$ cat config.mk
export PLATFORM = ihp-sg13g2
export DESIGN_NAME = xbus_decoder
export DESIGN_NICKNAME = d
export VERILOG_FILES = /design/src/rtl/xbus_decoder_pkg.sv /design/src/rtl/xbus_region_match.sv /design/src/rtl/xbus_decoder.sv
export SDC_FILE = /design/constraint.sdc
export NUM_CORES = 1
export LEC_CHECK = 0
export BUFFER_PORTS_ARGS = -buffer_cell sg13g2_buf_2
export CAP_MARGIN = 20
export CORE_AREA = 25 25 124 127
export CTS_CLUSTER_SIZE = 8
export DETAILED_ROUTE_END_ITERATION = 12
export DIE_AREA = 0 0 149 152
export PLACE_DENSITY_LB_ADDON = 0.15
export SLEW_MARGIN = 20
export SYNTH_ARGS = -nofsm -noshare
export SYNTH_HDL_FRONTEND = slang
export SYNTH_SLANG_ARGS = --single-unit
export TNS_END_PERCENT = 10
$ cat constraint.sdc
create_clock -name i_clk -period 3.4 [get_ports i_clk]
set_clock_uncertainty 0.15 [all_clocks]
set_input_delay 0.51 -clock i_clk [delete_from_list [all_inputs] [get_ports i_clk]]
set_output_delay 0.51 -clock i_clk [all_outputs]
set_load 0.01 [all_outputs]
$ cat src/rtl/xbus_decoder_pkg.sv
// Shared definitions for the xbus address decoder: FSM state encoding,
// default bus widths and the slave-index width helper.
package xbus_decoder_pkg;

    typedef enum logic [1:0] {
        ST_IDLE = 2'd0,
        ST_ACC  = 2'd1,
        ST_RESP = 2'd2
    } xbus_state_t;

    localparam int XBUS_DEF_ADDR_W  = 12;
    localparam int XBUS_DEF_DATA_W  = 32;
    localparam int XBUS_AW_FIELD_W  = 5;

    // A single slave still needs a one-bit index register.
    function automatic int xbus_idx_w(input int n_slv);
        return (n_slv > 1) ? $clog2(n_slv) : 1;
    endfunction

endpackage

$ cat src/rtl/xbus_region_match.sv
// Combinational region decoder: raw per-slave hit vector, any-hit flag and
// the index of the lowest-numbered matching slave.
module xbus_region_match
    import xbus_decoder_pkg::*;
#(
    parameter int                                 ADDR_W   = XBUS_DEF_ADDR_W,
    parameter int                                 N_SLV    = 4,
    parameter logic [N_SLV*ADDR_W-1:0]            SLV_BASE = '0,
    parameter logic [N_SLV*XBUS_AW_FIELD_W-1:0]   SLV_AW   = '0,
    parameter int                                 IDX_W    = xbus_idx_w(N_SLV)
)(
    input  logic [ADDR_W-1:0] i_addr,
    output logic [N_SLV-1:0]  o_hit_vec,
    output logic [IDX_W-1:0]  o_idx,
    output logic              o_hit
);

    for (genvar g = 0; g < N_SLV; g++) begin : g_region
        localparam int AW_G = int'(SLV_AW[g*XBUS_AW_FIELD_W +: XBUS_AW_FIELD_W]);
        localparam logic [ADDR_W-1:0] MASK_G = {ADDR_W{1'b1}} << AW_G;
        assign o_hit_vec[g] = ((i_addr & MASK_G) == SLV_BASE[g*ADDR_W +: ADDR_W]);
    end

    // Scan from the top down so the lowest matching index is written last.
    always_comb begin
        o_idx = '0;
        for (int i = N_SLV - 1; i >= 0; i--) begin
            if (o_hit_vec[i]) begin
                o_idx = IDX_W'(i);
            end
        end
    end

    assign o_hit = |o_hit_vec;

endmodule

$ cat src/rtl/xbus_decoder.sv
// Handshaked picoversat data-bus decoder with registered response.
// Optional XBUS_TIMEOUT_EN adds the ACC timeout counter and its error path.
//
//   state   | meaning
//   IDLE    | waiting for a master request
//   ACC     | slave selected, waiting for its ready (or timeout)
//   RESP    | one-cycle ack with err/rdata valid; request ignored
module xbus_decoder
    import xbus_decoder_pkg::*;
#(
    parameter int                                 ADDR_W   = XBUS_DEF_ADDR_W,
    parameter int                                 DATA_W   = XBUS_DEF_DATA_W,
    parameter int                                 N_SLV    = 4,
    parameter logic [N_SLV*ADDR_W-1:0]            SLV_BASE = {12'hC00, 12'h800, 12'h400, 12'h000},
    parameter logic [N_SLV*XBUS_AW_FIELD_W-1:0]   SLV_AW   = {5'd10, 5'd10, 5'd10, 5'd10},
    parameter int                                 TIMEOUT  = 16
)(
    input  logic                    i_clk,
    input  logic                    i_rst,
    input  logic                    i_m_req,
    input  logic [ADDR_W-1:0]       i_m_addr,
    output logic                    o_m_ack,
    output logic                    o_m_err,
    output logic [DATA_W-1:0]       o_m_rdata,
    output logic                    o_busy,
    output logic [N_SLV-1:0]        o_slv_sel,
    input  logic [N_SLV-1:0]        i_slv_ready,
    input  logic [N_SLV*DATA_W-1:0] i_slv_rdata,
    output logic                    o_trap
);

    localparam int IDX_W = xbus_idx_w(N_SLV);

    if (N_SLV < 1 || N_SLV > 16) begin : g_bad_n_slv
        $error("xbus_decoder: N_SLV must be in 1..16");
    end
    if (TIMEOUT < 2) begin : g_bad_timeout
        $error("xbus_decoder: TIMEOUT must be at least 2");
    end

    xbus_state_t         r_state;
    logic [IDX_W-1:0]    r_idx;
    logic [N_SLV-1:0]    r_slv_sel;
    logic                r_ack;
    logic                r_err;
    logic                r_trap;
    logic                r_busy;
    logic [DATA_W-1:0]   r_rdata;

    logic [N_SLV-1:0]    w_hit_vec;
    logic [N_SLV-1:0]    w_first_oh;
    logic [IDX_W-1:0]    w_idx;
    logic                w_hit;
    logic                w_rdy_sel;
    logic [DATA_W-1:0]   w_rdata_sel;
    logic                w_timeout;

    xbus_region_match #(
        .ADDR_W   (ADDR_W),
        .N_SLV    (N_SLV),
        .SLV_BASE (SLV_BASE),
        .SLV_AW   (SLV_AW),
        .IDX_W    (IDX_W)
    ) u_match (
        .i_addr    (i_m_addr),
        .o_hit_vec (w_hit_vec),
        .o_idx     (w_idx),
        .o_hit     (w_hit)
    );

    // Isolate the lowest set hit bit so the select matches the encoded index.
    assign w_first_oh = w_hit_vec & ~(w_hit_vec - N_SLV'(1));

    always_comb begin
        w_rdy_sel   = 1'b0;
        w_rdata_sel = '0;
        for (int i = 0; i < N_SLV; i++) begin
            if (r_idx == IDX_W'(i)) begin
                w_rdy_sel   = i_slv_ready[i];
                w_rdata_sel = i_slv_rdata[i*DATA_W +: DATA_W];
            end
        end
    end

`ifdef XBUS_TIMEOUT_EN
    localparam int CNT_W = $clog2(TIMEOUT + 1);
    logic [CNT_W-1:0] r_cnt;
    assign w_timeout = (r_cnt == CNT_W'(TIMEOUT - 1));
`else
    assign w_timeout = 1'b0;
`endif

    always_ff @(posedge i_clk or posedge i_rst) begin
        if (i_rst) begin
            r_state   <= ST_IDLE;
            r_idx     <= '0;
            r_slv_sel <= '0;
            r_ack     <= 1'b0;
            r_err     <= 1'b0;
            r_trap    <= 1'b0;
            r_busy    <= 1'b0;
            r_rdata   <= '0;
`ifdef XBUS_TIMEOUT_EN
            r_cnt     <= '0;
`endif
        end else begin
            r_ack  <= 1'b0;
            r_trap <= 1'b0;
            case (r_state)
                ST_IDLE: begin
                    if (i_m_req) begin
                        r_busy <= 1'b1;
                        if (w_hit) begin
                            r_idx     <= w_idx;
                            r_slv_sel <= w_first_oh;
                            r_state   <= ST_ACC;
                        end else begin
                            r_ack   <= 1'b1;
                            r_err   <= 1'b1;
                            r_trap  <= 1'b1;
                            r_rdata <= '0;
                            r_state <= ST_RESP;
                        end
                    end
                end
                ST_ACC: begin
`ifdef XBUS_TIMEOUT_EN
                    r_cnt <= r_cnt + CNT_W'(1);
`endif
                    // Ready is checked first so a same-cycle timeout loses.
                    if (w_rdy_sel) begin
                        r_rdata   <= w_rdata_sel;
                        r_err     <= 1'b0;
                        r_ack     <= 1'b1;
                        r_slv_sel <= '0;
                        r_state   <= ST_RESP;
                    end else if (w_timeout) begin
                        r_rdata   <= '0;
                        r_err     <= 1'b1;
                        r_trap    <= 1'b1;
                        r_ack     <= 1'b1;
                        r_slv_sel <= '0;
                        r_state   <= ST_RESP;
                    end
                end
                ST_RESP: begin
                    r_busy  <= 1'b0;
                    r_state <= ST_IDLE;
`ifdef XBUS_TIMEOUT_EN
                    r_cnt   <= '0;
`endif
                end
                default: begin
                    r_busy    <= 1'b0;
                    r_slv_sel <= '0;
                    r_state   <= ST_IDLE;
                end
            endcase
        end
    end

    assign o_m_ack   = r_ack;
    assign o_m_err   = r_err;
    assign o_m_rdata = r_rdata;
    assign o_busy    = r_busy;
    assign o_slv_sel = r_slv_sel;
    assign o_trap    = r_trap;

endmodule

==> impl_metrics.json, run 1 <==
{
  "max_freq_mhz": 529,
  "setup.worst_path.class": "flop to flop",
  "finish.utilization_pct": 64.2,
  "worst_path_largest_cell_delay_ns": 0.39,
  "grtUsageTotal_pct": 7.30,
  "ys_ff_latch": 43,
  "total_leakage_power_nw": 259,
  "cp_common_cell": "buf_1",
  "finalInstanceArea_um2": 6210,
  "endpoint_kind": "flop",
  "yosys.area_share.simple_pct": 3.90,
  "fin_cells": 356,
  "metal3WireLength_mm": 5.58,
  "htreeDepth": 3,
  "die-area_um2": 22600,
  "drive_gt1_share_pct": 51.7,
  "slew_violations": 0,
  "synth-xor-area-share_pct": 0,
  "clk_latency_ns": 0.22,
  "cts_buffers": 9,
  "finalWeightedCongestion": 0.607,
  "startpoint_type": "flop",
  "root_buffer": "buf_4",
  "grt_pass1_wl_mm": 17.6,
  "min_period_over_period_pct": 55.6,
  "core_um2": 9670,
  "clock_sinks": 43,
  "via_count": 1945,
  "grt_max_degree": 9,
  "setup_viol": 0,
  "port-buffer-count": 175,
  "cts_resized": 0,
  "vias_per_cell": 5.46,
  "n_tap_cell": 0,
  "synth_cells": 159,
  "setup_tns_ns": 0,
  "place_area_um2": 6050,
  "diodes": 0,
  "wl_metal2_mm": 6.92,
  "rsz0062_at_grt": "false",
  "nNetsFinal": 500,
  "grt_overflow": 0,
  "synth_cell_type_count": 21,
  "min_path_type": "flop to flop",
  "arrival_ns": 1.85,
  "holdBufCountCts": 0,
  "slew_headroom_pct": 85.0,
  "power_mw": 2.47,
  "antenna_found_initial": 0,
  "synth-compound-area-share_pct": 2.86,
  "clockBufferDepth": 2,
  "cts_setup_buffers": 0,
  "wl_metal4_um": 7,
  "cp_cell_sequence": "buf_1 > buf_1 > buf_1 > mux4_1 > mux2_1",
  "placementRows": 26,
  "syn_to_final_growth_pct": 36.0,
  "finalHoldViolCount": 0,
  "run_status": "completed",
  "cts_tree": "done",
  "ir_drop_v": 0.00264,
  "worst_slack_ns": 1.51,
  "hpwl_mm": 11.0,
  "drc": 0,
  "tightest_slew_ns": 0.376,
  "place_inst": 342,
  "whs_ns": 0.123,
  "cp_max_fo": 8,
  "start_util_pct": 47.2,
  "p_per_area_nw_per_um2": 398,
  "critPathTopFamily": "buffers and inverters",
  "wire_per_inst_um": 35.1,
  "fanout_violations": 0,
  "syn_area_per_cell_um2": 28.7,
  "grt_pass1_vias": 2257,
  "dp_slack_ns": 1.50,
  "fp.dieH_um": 152,
  "synth_comb_area_leader": "multiplexers",
  "die_w_um": 149,
  "dr.pass1.iters": 4,
  "wl_mm": 12.5,
  "clk_pin_slew_ns": 0.05,
  "ios": 187,
  "syn_nets": 306,
  "yosysWarnings": 1,
  "synth_area_um2": 4570,
  "required_ns": 3.36,
  "postRouteAntennaNets": 0,
  "cap_violations": 0,
  "cpMaxStageDelayCell": "buf_1",
  "synthMuxAreaShare_pct": 41.0,
  "crit_buf_inv": 3,
  "period_minus_slack_ns": 1.89,
  "seq_area_frac_synth_pct": 46.1,
  "dr.first_iter.drc_count": 112
}
[sequential cells by signal, summed over array words and instances (netlist names)]
| signal | cells |
|---|---|
| o_busy | 1 |
| o_m_ack | 1 |
| o_m_err | 1 |
| o_m_rdata | 32 |
| o_slv_sel | 4 |
| r_idx | 2 |
| r_state | 2 |
[cell type report]
| class | count | area, µm² |
|---|---|---|
| tie | 1 | 7.26 |
| timing repair buffer | 196 | 1740 |
| clock buffer | 9 | 131 |
| inverter | 3 | 16.3 |
| fill | 486 | 3460 |
| sequential | 43 | 2110 |
| clock inverter | 5 | 27.2 |
| multi-input combinational | 99 | 2180 |
[synthesized netlist by cell type]
master,number,share of area (%)
buf_16,3,3.0
buf_1,4,0.64
nor2_1,3,0.48
nor2b_1,2,0.40
nand2b_1,3,0.60
a21oi_1,5,0.99
o21ai_1,1,0.20
buf_8,2,1.0
dfrbpq_1,43,46
inv_1,3,0.36
tielo,1,0.16
buf_4,1,0.32
or2_1,1,0.20
a21o_1,6,1.7
or3_1,2,0.56
mux4_1,32,27
buf_2,3,0.60
mux2_1,36,14
nand3b_1,3,0.83
nand3_1,1,0.20
nand2_1,4,0.64
[cells by family after synthesis]
kind of cell	after synthesis
other	1
AND/OR/NAND/NOR	19
AO/OA/AOI/OAI	12
flip-flops	43
buffers and inverters	16
multiplexers	68
[placed cells by master (no fill, tap or decap)]
| master | count |
|---|---|
| buf_1 | 21 |
| nand3_1 | 1 |
| o21ai_1 | 1 |
| nor2b_1 | 2 |
| tielo | 1 |
| a21o_1 | 6 |
| or3_1 | 2 |
| or2_1 | 1 |
| a21oi_1 | 5 |
| nand3b_1 | 3 |
| dfrbpq_1 | 43 |
| nor2_1 | 3 |
| mux2_1 | 36 |
| nand2_1 | 4 |
| buf_4 | 9 |
| mux4_1 | 32 |
| inv_1 | 8 |
| nand2b_1 | 3 |
| buf_2 | 175 |
[worst paths after layout]
| check | from | to | slack [ns] | cells after the start |
|---|---|---|---|---|
| worst max-delay path | r_idx[1]$_DFFE_PP0P_ | o_m_rdata[28]$_DFFE_PP0P_ | 1.51 | 5 |
| worst min-delay path | o_m_err$_DFFE_PP0P_ | o_m_err$_DFFE_PP0P_ | 0.12 | 2 |
| worst max register to register | r_idx[1]$_DFFE_PP0P_ | o_m_rdata[28]$_DFFE_PP0P_ | 1.51 | 5 |
| worst min register to register | o_m_err$_DFFE_PP0P_ | o_m_err$_DFFE_PP0P_ | 0.12 | 2 |
| max in group asynchronous | i_rst | r_state[1]$_DFFE_PP0P_ | 2.00 | 5 |
| min in group asynchronous | i_rst | o_m_rdata[19]$_DFFE_PP0P_ | 0.40 | 2 |
[worst min-delay path, cell delays in order (launching register included)]
cell	delay (ns)
dfrbpq_1	0.18
inv_1	0.03
nor2_1	0.03
[power by group]
group	switching [mW]	internal (mW)	total, mW
logic	0.423	0.732	1.16
registers	0.0837	1.02	1.11
clock network	0.111	0.102	0.213
total	0.618	1.86	2.47
[metal layers]
| layer | vias up | GRT usage (%) | part of all wire (%) |
|---|---|---|---|
| Metal4 | 0 | 0 | 0.056 |
| Metal5 | - | 0 | 0 |
| Metal2 | 860 | 18.3 | 55 |
| Metal3 | 6 | 11.5 | 45 |
| Metal1 | 1079 | - | - |
Power figures use the tool's default switching activity.
==> inputs of run 2 (changes only) <==
Settings changed: CORE_AREA 25 25 124 127 to 25 25 133 136, DIE_AREA 0 0 149 152 to 0 0 158 161.
Clock period 3.4 ns to 1.6 ns, I/O delays scaled along.
==> run 2 against run 1 <==
  * Sequential share of layout area fell by 0.32 points
  * Fmax rose by 30%
  * Worst setup slack got worse by 1.4 ns
  * Non-clock buffer count rose by 2
  * Cell area rose by 0.96%
  * Core utilization fell by 9.1 points
  * Die area rose by 12%
  * First-iteration DRC count fell by 29%
  * Clock power rose by 110%
  * Power rose by 110%
  * Count of clock-buffer cells in the layout did not move
==> impl_metrics.json, run 2 (synthesized netlist as in run 1, its figures left out) <==
{
  "worst_slack_ns": 0.141,
  "cp_common_cell": "mux2_1",
  "nNetsFinal": 502,
  "cp_max_fo": 8,
  "run_status": "completed",
  "pwr-share-seq_pct": 44.4,
  "final_common_cell": "buf_2",
  "wire_per_inst_um": 35.2,
  "holdBufCountCts": 0,
  "cts_buffers": 9,
  "die-area_um2": 25400,
  "syn_to_final_growth_pct": 37.3,
  "arrival_ns": 1.42,
  "ios": 187,
  "rsz0062_at_grt": "false",
  "fp.dieH_um": 161,
  "postRouteAntennaNets": 0,
  "max_freq_mhz": 685,
  "largest_reg_flops": 32,
  "final_cell_mix": "buf_2 (182), dfrbpq_1 (43), mux2_1 (36)",
  "drc": 0,
  "grt_pass1_wl_mm": 17.8,
  "placementRows": 28,
  "die_w_um": 158,
  "clockBufferDepth": 2,
  "clk_latency_ns": 0.23,
  "cts_setup_buffers": 0,
  "n_tap_cell": 0,
  "core_um2": 11400,
  "start_util_pct": 40.1,
  "ir_drop_v": 0.00742,
  "cts_tree": "done",
  "p_switching_mw": 1.32,
  "vias_per_cell": 5.43,
  "grt_max_degree": 9,
  "required_ns": 1.56,
  "nFillCells": 611,
  "root_buffer": "buf_4",
  "dp_slack_ns": 0.0956,
  "total_leakage_power_nw": 367,
  "r2r_cells": 5,
  "fanout_violations": 0,
  "antenna_found_initial": 0,
  "cts_resized": 0,
  "clock_sinks": 43,
  "grt_pass1_vias": 2244,
  "clk_pin_slew_ns": 0.04,
  "port-buffer-count": 175,
  "cap_violations": 0,
  "internal-power_mw": 3.99,
  "p_per_area_nw_per_um2": 847,
  "cpMaxStageDelayCell": "buf_1",
  "drive_gt1_share_pct": 53.9,
  "dr.first_iter.drc_count": 80,
  "finalWeightedCongestion": 0.586,
  "hpwl_mm": 11.0,
  "power_frac_clock_pct": 8.6,
  "htreeDepth": 3,
  "via_count": 1945,
  "slew_violations": 0,
  "period_minus_slack_ns": 1.46,
  "tightest_slew_ns": 0.387,
  "endpoint_kind": "flop",
  "startpoint_type": "flop",
  "setup.worst_path.class": "flop to flop",
  "min_period_over_period_pct": 91.2,
  "setup_viol": 0,
  "dr.pass1.iters": 4,
  "grt_overflow": 0,
  "switching_share_pct": 24.8,
  "wl_mm": 12.6,
  "setup_tns_ns": 0,
  "grtUsageTotal_pct": 6.65,
  "hold_depth": 3,
  "cp_cell_sequence": "mux2_1 > nor2b_1 > a21o_1 > buf_1 > mux2_1",
  "power_frac_comb_pct": 47.0,
  "diodes": 0,
  "slew_headroom_pct": 84.6,
  "finalHoldViolCount": 0,
  "min_path_type": "primary input to flop",
  "worst_path_largest_cell_delay_ns": 0.25
}
==> run 2: cell count changes in the layout (fill, tap and decap cells not counted), sizes merged <==
cell / before / now
buf: 205 / 207
==> run 2: cell type report <==
type                    count  area (µm²)  area share [%]
inverters                   3        16.3           0.260
clock inverters             5        27.2           0.434
multi-input cells          99        2180            34.8
tie cells                   1        7.26           0.116
repair buffers            198        1800            28.7
flip-flops and latches     43        2110            33.6
clock buffers               9         131            2.08
==> run 2: critical path: cells and delay by family, from the launching register on <==
family                 cells  cell delay (ns)
buffers and inverters      1             0.25
AND/OR/NAND/NOR            1             0.14
AO/OA/AOI/OAI              1             0.19
multiplexers               2             0.39
flip-flops                 1             0.22
==> run 2: stage by stage <==
| step | cells | hold WS, ns | total power [mW] | cell area, µm² | util (%) |
|---|---|---|---|---|---|
| 6_report | 358 | 0.0772 | 5.31 | 6270 | 55.1 |
| 5_1_grt | 358 | 0.0596 | 5.61 | 6270 | 55.1 |
| 4_1_cts | 358 | 0.0645 | 5.38 | 6270 | 55.1 |
| 3_5_place_dp | 344 | 0.118 | 4.91 | 6110 | 53.7 |
| 3_3_place_gp | 344 | 0.109 | 4.89 | 6110 | 53.7 |
| 2_1_floorplan | 159 | 0.118 | 4.28 | 4570 | - |
==> run 2: path summary, 6_finish.rpt <==
kind	startpoint	endpoint	slack (ns)
hold reg to reg	o_m_err$_DFFE_PP0P_	o_m_err$_DFFE_PP0P_	0.13
setup / recovery	r_idx[0]$_DFFE_PP0P_	o_m_rdata[22]$_DFFE_PP0P_	0.14
hold / removal	i_m_req	o_busy$_DFFE_PP0P_	0.08
setup reg to reg	r_idx[0]$_DFFE_PP0P_	o_m_rdata[22]$_DFFE_PP0P_	0.14
min in group asynchronous	i_rst	o_m_rdata[1]$_DFFE_PP0P_	0.18
max in group asynchronous	i_rst	o_m_rdata[10]$_DFFE_PP0P_	0.74
==> run 2: power by group through the flow <==
| stage | combinational [mW] | clock [mW] | sequential, mW |
|---|---|---|---|
| finish | 2.49 | 0.455 | 2.36 |
| CTS | 2.54 | 0.473 | 2.37 |
| global placement | 2.52 | 0 | 2.38 |
| floorplan | 1.86 | 0 | 2.43 |
| global route | 2.69 | 0.518 | 2.41 |
| detailed placement | 2.53 | 0 | 2.38 |
==> run 2: layer usage <==
layer	routed length (µm)	up-vias	global-route usage, %
Metal4	96	0	0
Metal5	0	-	0
Metal1	-	1086	-
Metal2	6650	849	16.2
Metal3	5850	10	10.9
==> inputs of run 3 (changes only) <==
Settings changed: MAX_ROUTING_LAYER set to Metal4, TNS_END_PERCENT 10 to unset.
==> run 3 against run 2 <==
  * Clock power is essentially flat
  * Power is essentially flat
  * Sequential power is essentially flat
  * Non-clock buffer count is the same
  * Via count shrank 0.57%
  * Global-route usage grew 2.5 points
  * Cell area is the same
  * Cell count is the same
  * Combinational power is essentially flat
==> impl_metrics.json, run 3 (synthesized netlist as in run 1, its figures left out) <==
{
  "clk_pin_slew_ns": 0.04,
  "rsz0062_at_grt": "false",
  "postRouteAntennaNets": 0,
  "diodes": 0,
  "clk_latency_ns": 0.23,
  "drive_gt1_share_pct": 53.9,
  "grt_max_degree": 9,
  "finish.utilization_pct": 55.1,
  "grt_pass1_vias": 2264,
  "tightest_slew_ns": 0.389,
  "dr.pass1.iters": 4,
  "grt_overflow": 0,
  "finalWeightedCongestion": 0.734,
  "p_per_area_nw_per_um2": 847,
  "die_w_um": 158,
  "placementRows": 28,
  "final_cell_mix": "buf_2 (182), dfrbpq_1 (43), mux2_1 (36)",
  "holdBufCountCts": 0,
  "via_count": 1934,
  "wl_metal4_um": 36,
  "fp.dieH_um": 161,
  "worst_path_largest_cell_delay_ns": 0.25,
  "finalHoldViolCount": 0,
  "metal3WireLength_mm": 5.86,
  "regArea_um2": 2110,
  "cp_cell_sequence": "mux2_1 > nor2b_1 > a21o_1 > buf_1 > mux2_1",
  "total_leakage_power_nw": 367,
  "min_path_type": "primary input to flop",
  "grtUsageTotal_pct": 9.17,
  "n_tap_cell": 0,
  "max_freq_mhz": 687,
  "fanout_violations": 0,
  "largest_reg_flops": 32,
  "arrival_ns": 1.42,
  "grt_pass1_wl_mm": 17.8,
  "setup_tns_ns": 0,
  "cts_resized": 0,
  "power_mw": 5.31,
  "clockBufferDepth": 2,
  "setup_viol": 0,
  "min_period_over_period_pct": 91.0,
  "die-area_um2": 25400,
  "cts_setup_buffers": 0,
  "wl_mm": 12.6,
  "core_um2": 11400,
  "endpoint_kind": "flop",
  "cpMaxStageDelayCell": "buf_1",
  "wl_metal2_mm": 6.72,
  "required_ns": 1.56,
  "cap_violations": 0,
  "final_common_cell": "buf_2",
  "slew_violations": 0,
  "whs_ns": 0.0800,
  "cts_tree": "done",
  "hpwl_mm": 11.0,
  "start_util_pct": 40.1,
  "vias_per_cell": 5.40,
  "clock_sinks": 43,
  "startpoint_type": "flop",
  "cp_max_fo": 8,
  "wire_per_inst_um": 35.2,
  "antenna_found_initial": 0,
  "root_buffer": "buf_4",
  "run_status": "completed",
  "syn_to_final_growth_pct": 37.3,
  "cp_common_cell": "mux2_1",
  "htreeDepth": 3,
  "setup.worst_path.class": "flop to flop",
  "ir_drop_v": 0.00742,
  "period_minus_slack_ns": 1.46,
  "slew_headroom_pct": 84.5,
  "ios": 187,
  "nNetsFinal": 502,
  "drc": 0,
  "nFillCells": 611,
  "dr.first_iter.drc_count": 83,
  "port-buffer-count": 175,
  "multiInputGateArea_um2": 2180,
  "cts_buffers": 9
}
[run 3: cell counts in the layout (fill, tap and decap cells not counted)]
Identical to the previous run, type by type.
[run 3: cell type report]
class                      count  share of cell area [%]
clock buffer                   9                    2.08
clock inverter                 5                   0.434
inverter                       3                   0.260
multi-input combinational     99                    34.8
sequential                    43                    33.6
tie                            1                   0.116
timing repair buffer         198                    28.7
[run 3: critical path: cells and delay by family (launching register included)]
kind            cells  cell delay [ns]
simple gates        1             0.14
flops               1             0.22
buf+inv             1             0.25
mux                 2             0.39
compound gates      1             0.19
[run 3: metal layers]
metal	vias to the layer above	GRT usage, %	share of wire (%)
Metal5	-	-	0
Metal4	0	0	0.29
Metal2	844	16.1	53
Metal3	4	10.9	46
Metal1	1086	-	-
[run 3: report_power, final]
group          internal (mW)  switching, mW
Sequential              2.17          0.186
Clock                  0.216          0.240
Combinational           1.60          0.888
[run 3: worst paths after layout]
check,slack (ns),cells past startpoint,start,end
setup / recovery,0.14,5,r_idx[0]$_DFFE_PP0P_,o_m_rdata[22]$_DFFE_PP0P_
hold / removal,0.08,3,i_m_req,o_busy$_DFFE_PP0P_
setup reg to reg,0.14,5,r_idx[0]$_DFFE_PP0P_,o_m_rdata[22]$_DFFE_PP0P_
hold reg to reg,0.13,2,o_m_err$_DFFE_PP0P_,o_m_err$_DFFE_PP0P_
max in group asynchronous,0.74,4,i_rst,o_m_rdata[10]$_DFFE_PP0P_
min in group asynchronous,0.18,2,i_rst,o_m_rdata[1]$_DFFE_PP0P_
[run 3: stage by stage]
step	std cells	setup WS (ns)	cell area, µm²
final	358	0.144	6270
after global routing	358	0.0280	6270
after CTS	358	0.123	6270
after detailed placement	344	0.0956	6110
after global placement	344	0.164	6110
after floorplan	159	0.252	4570
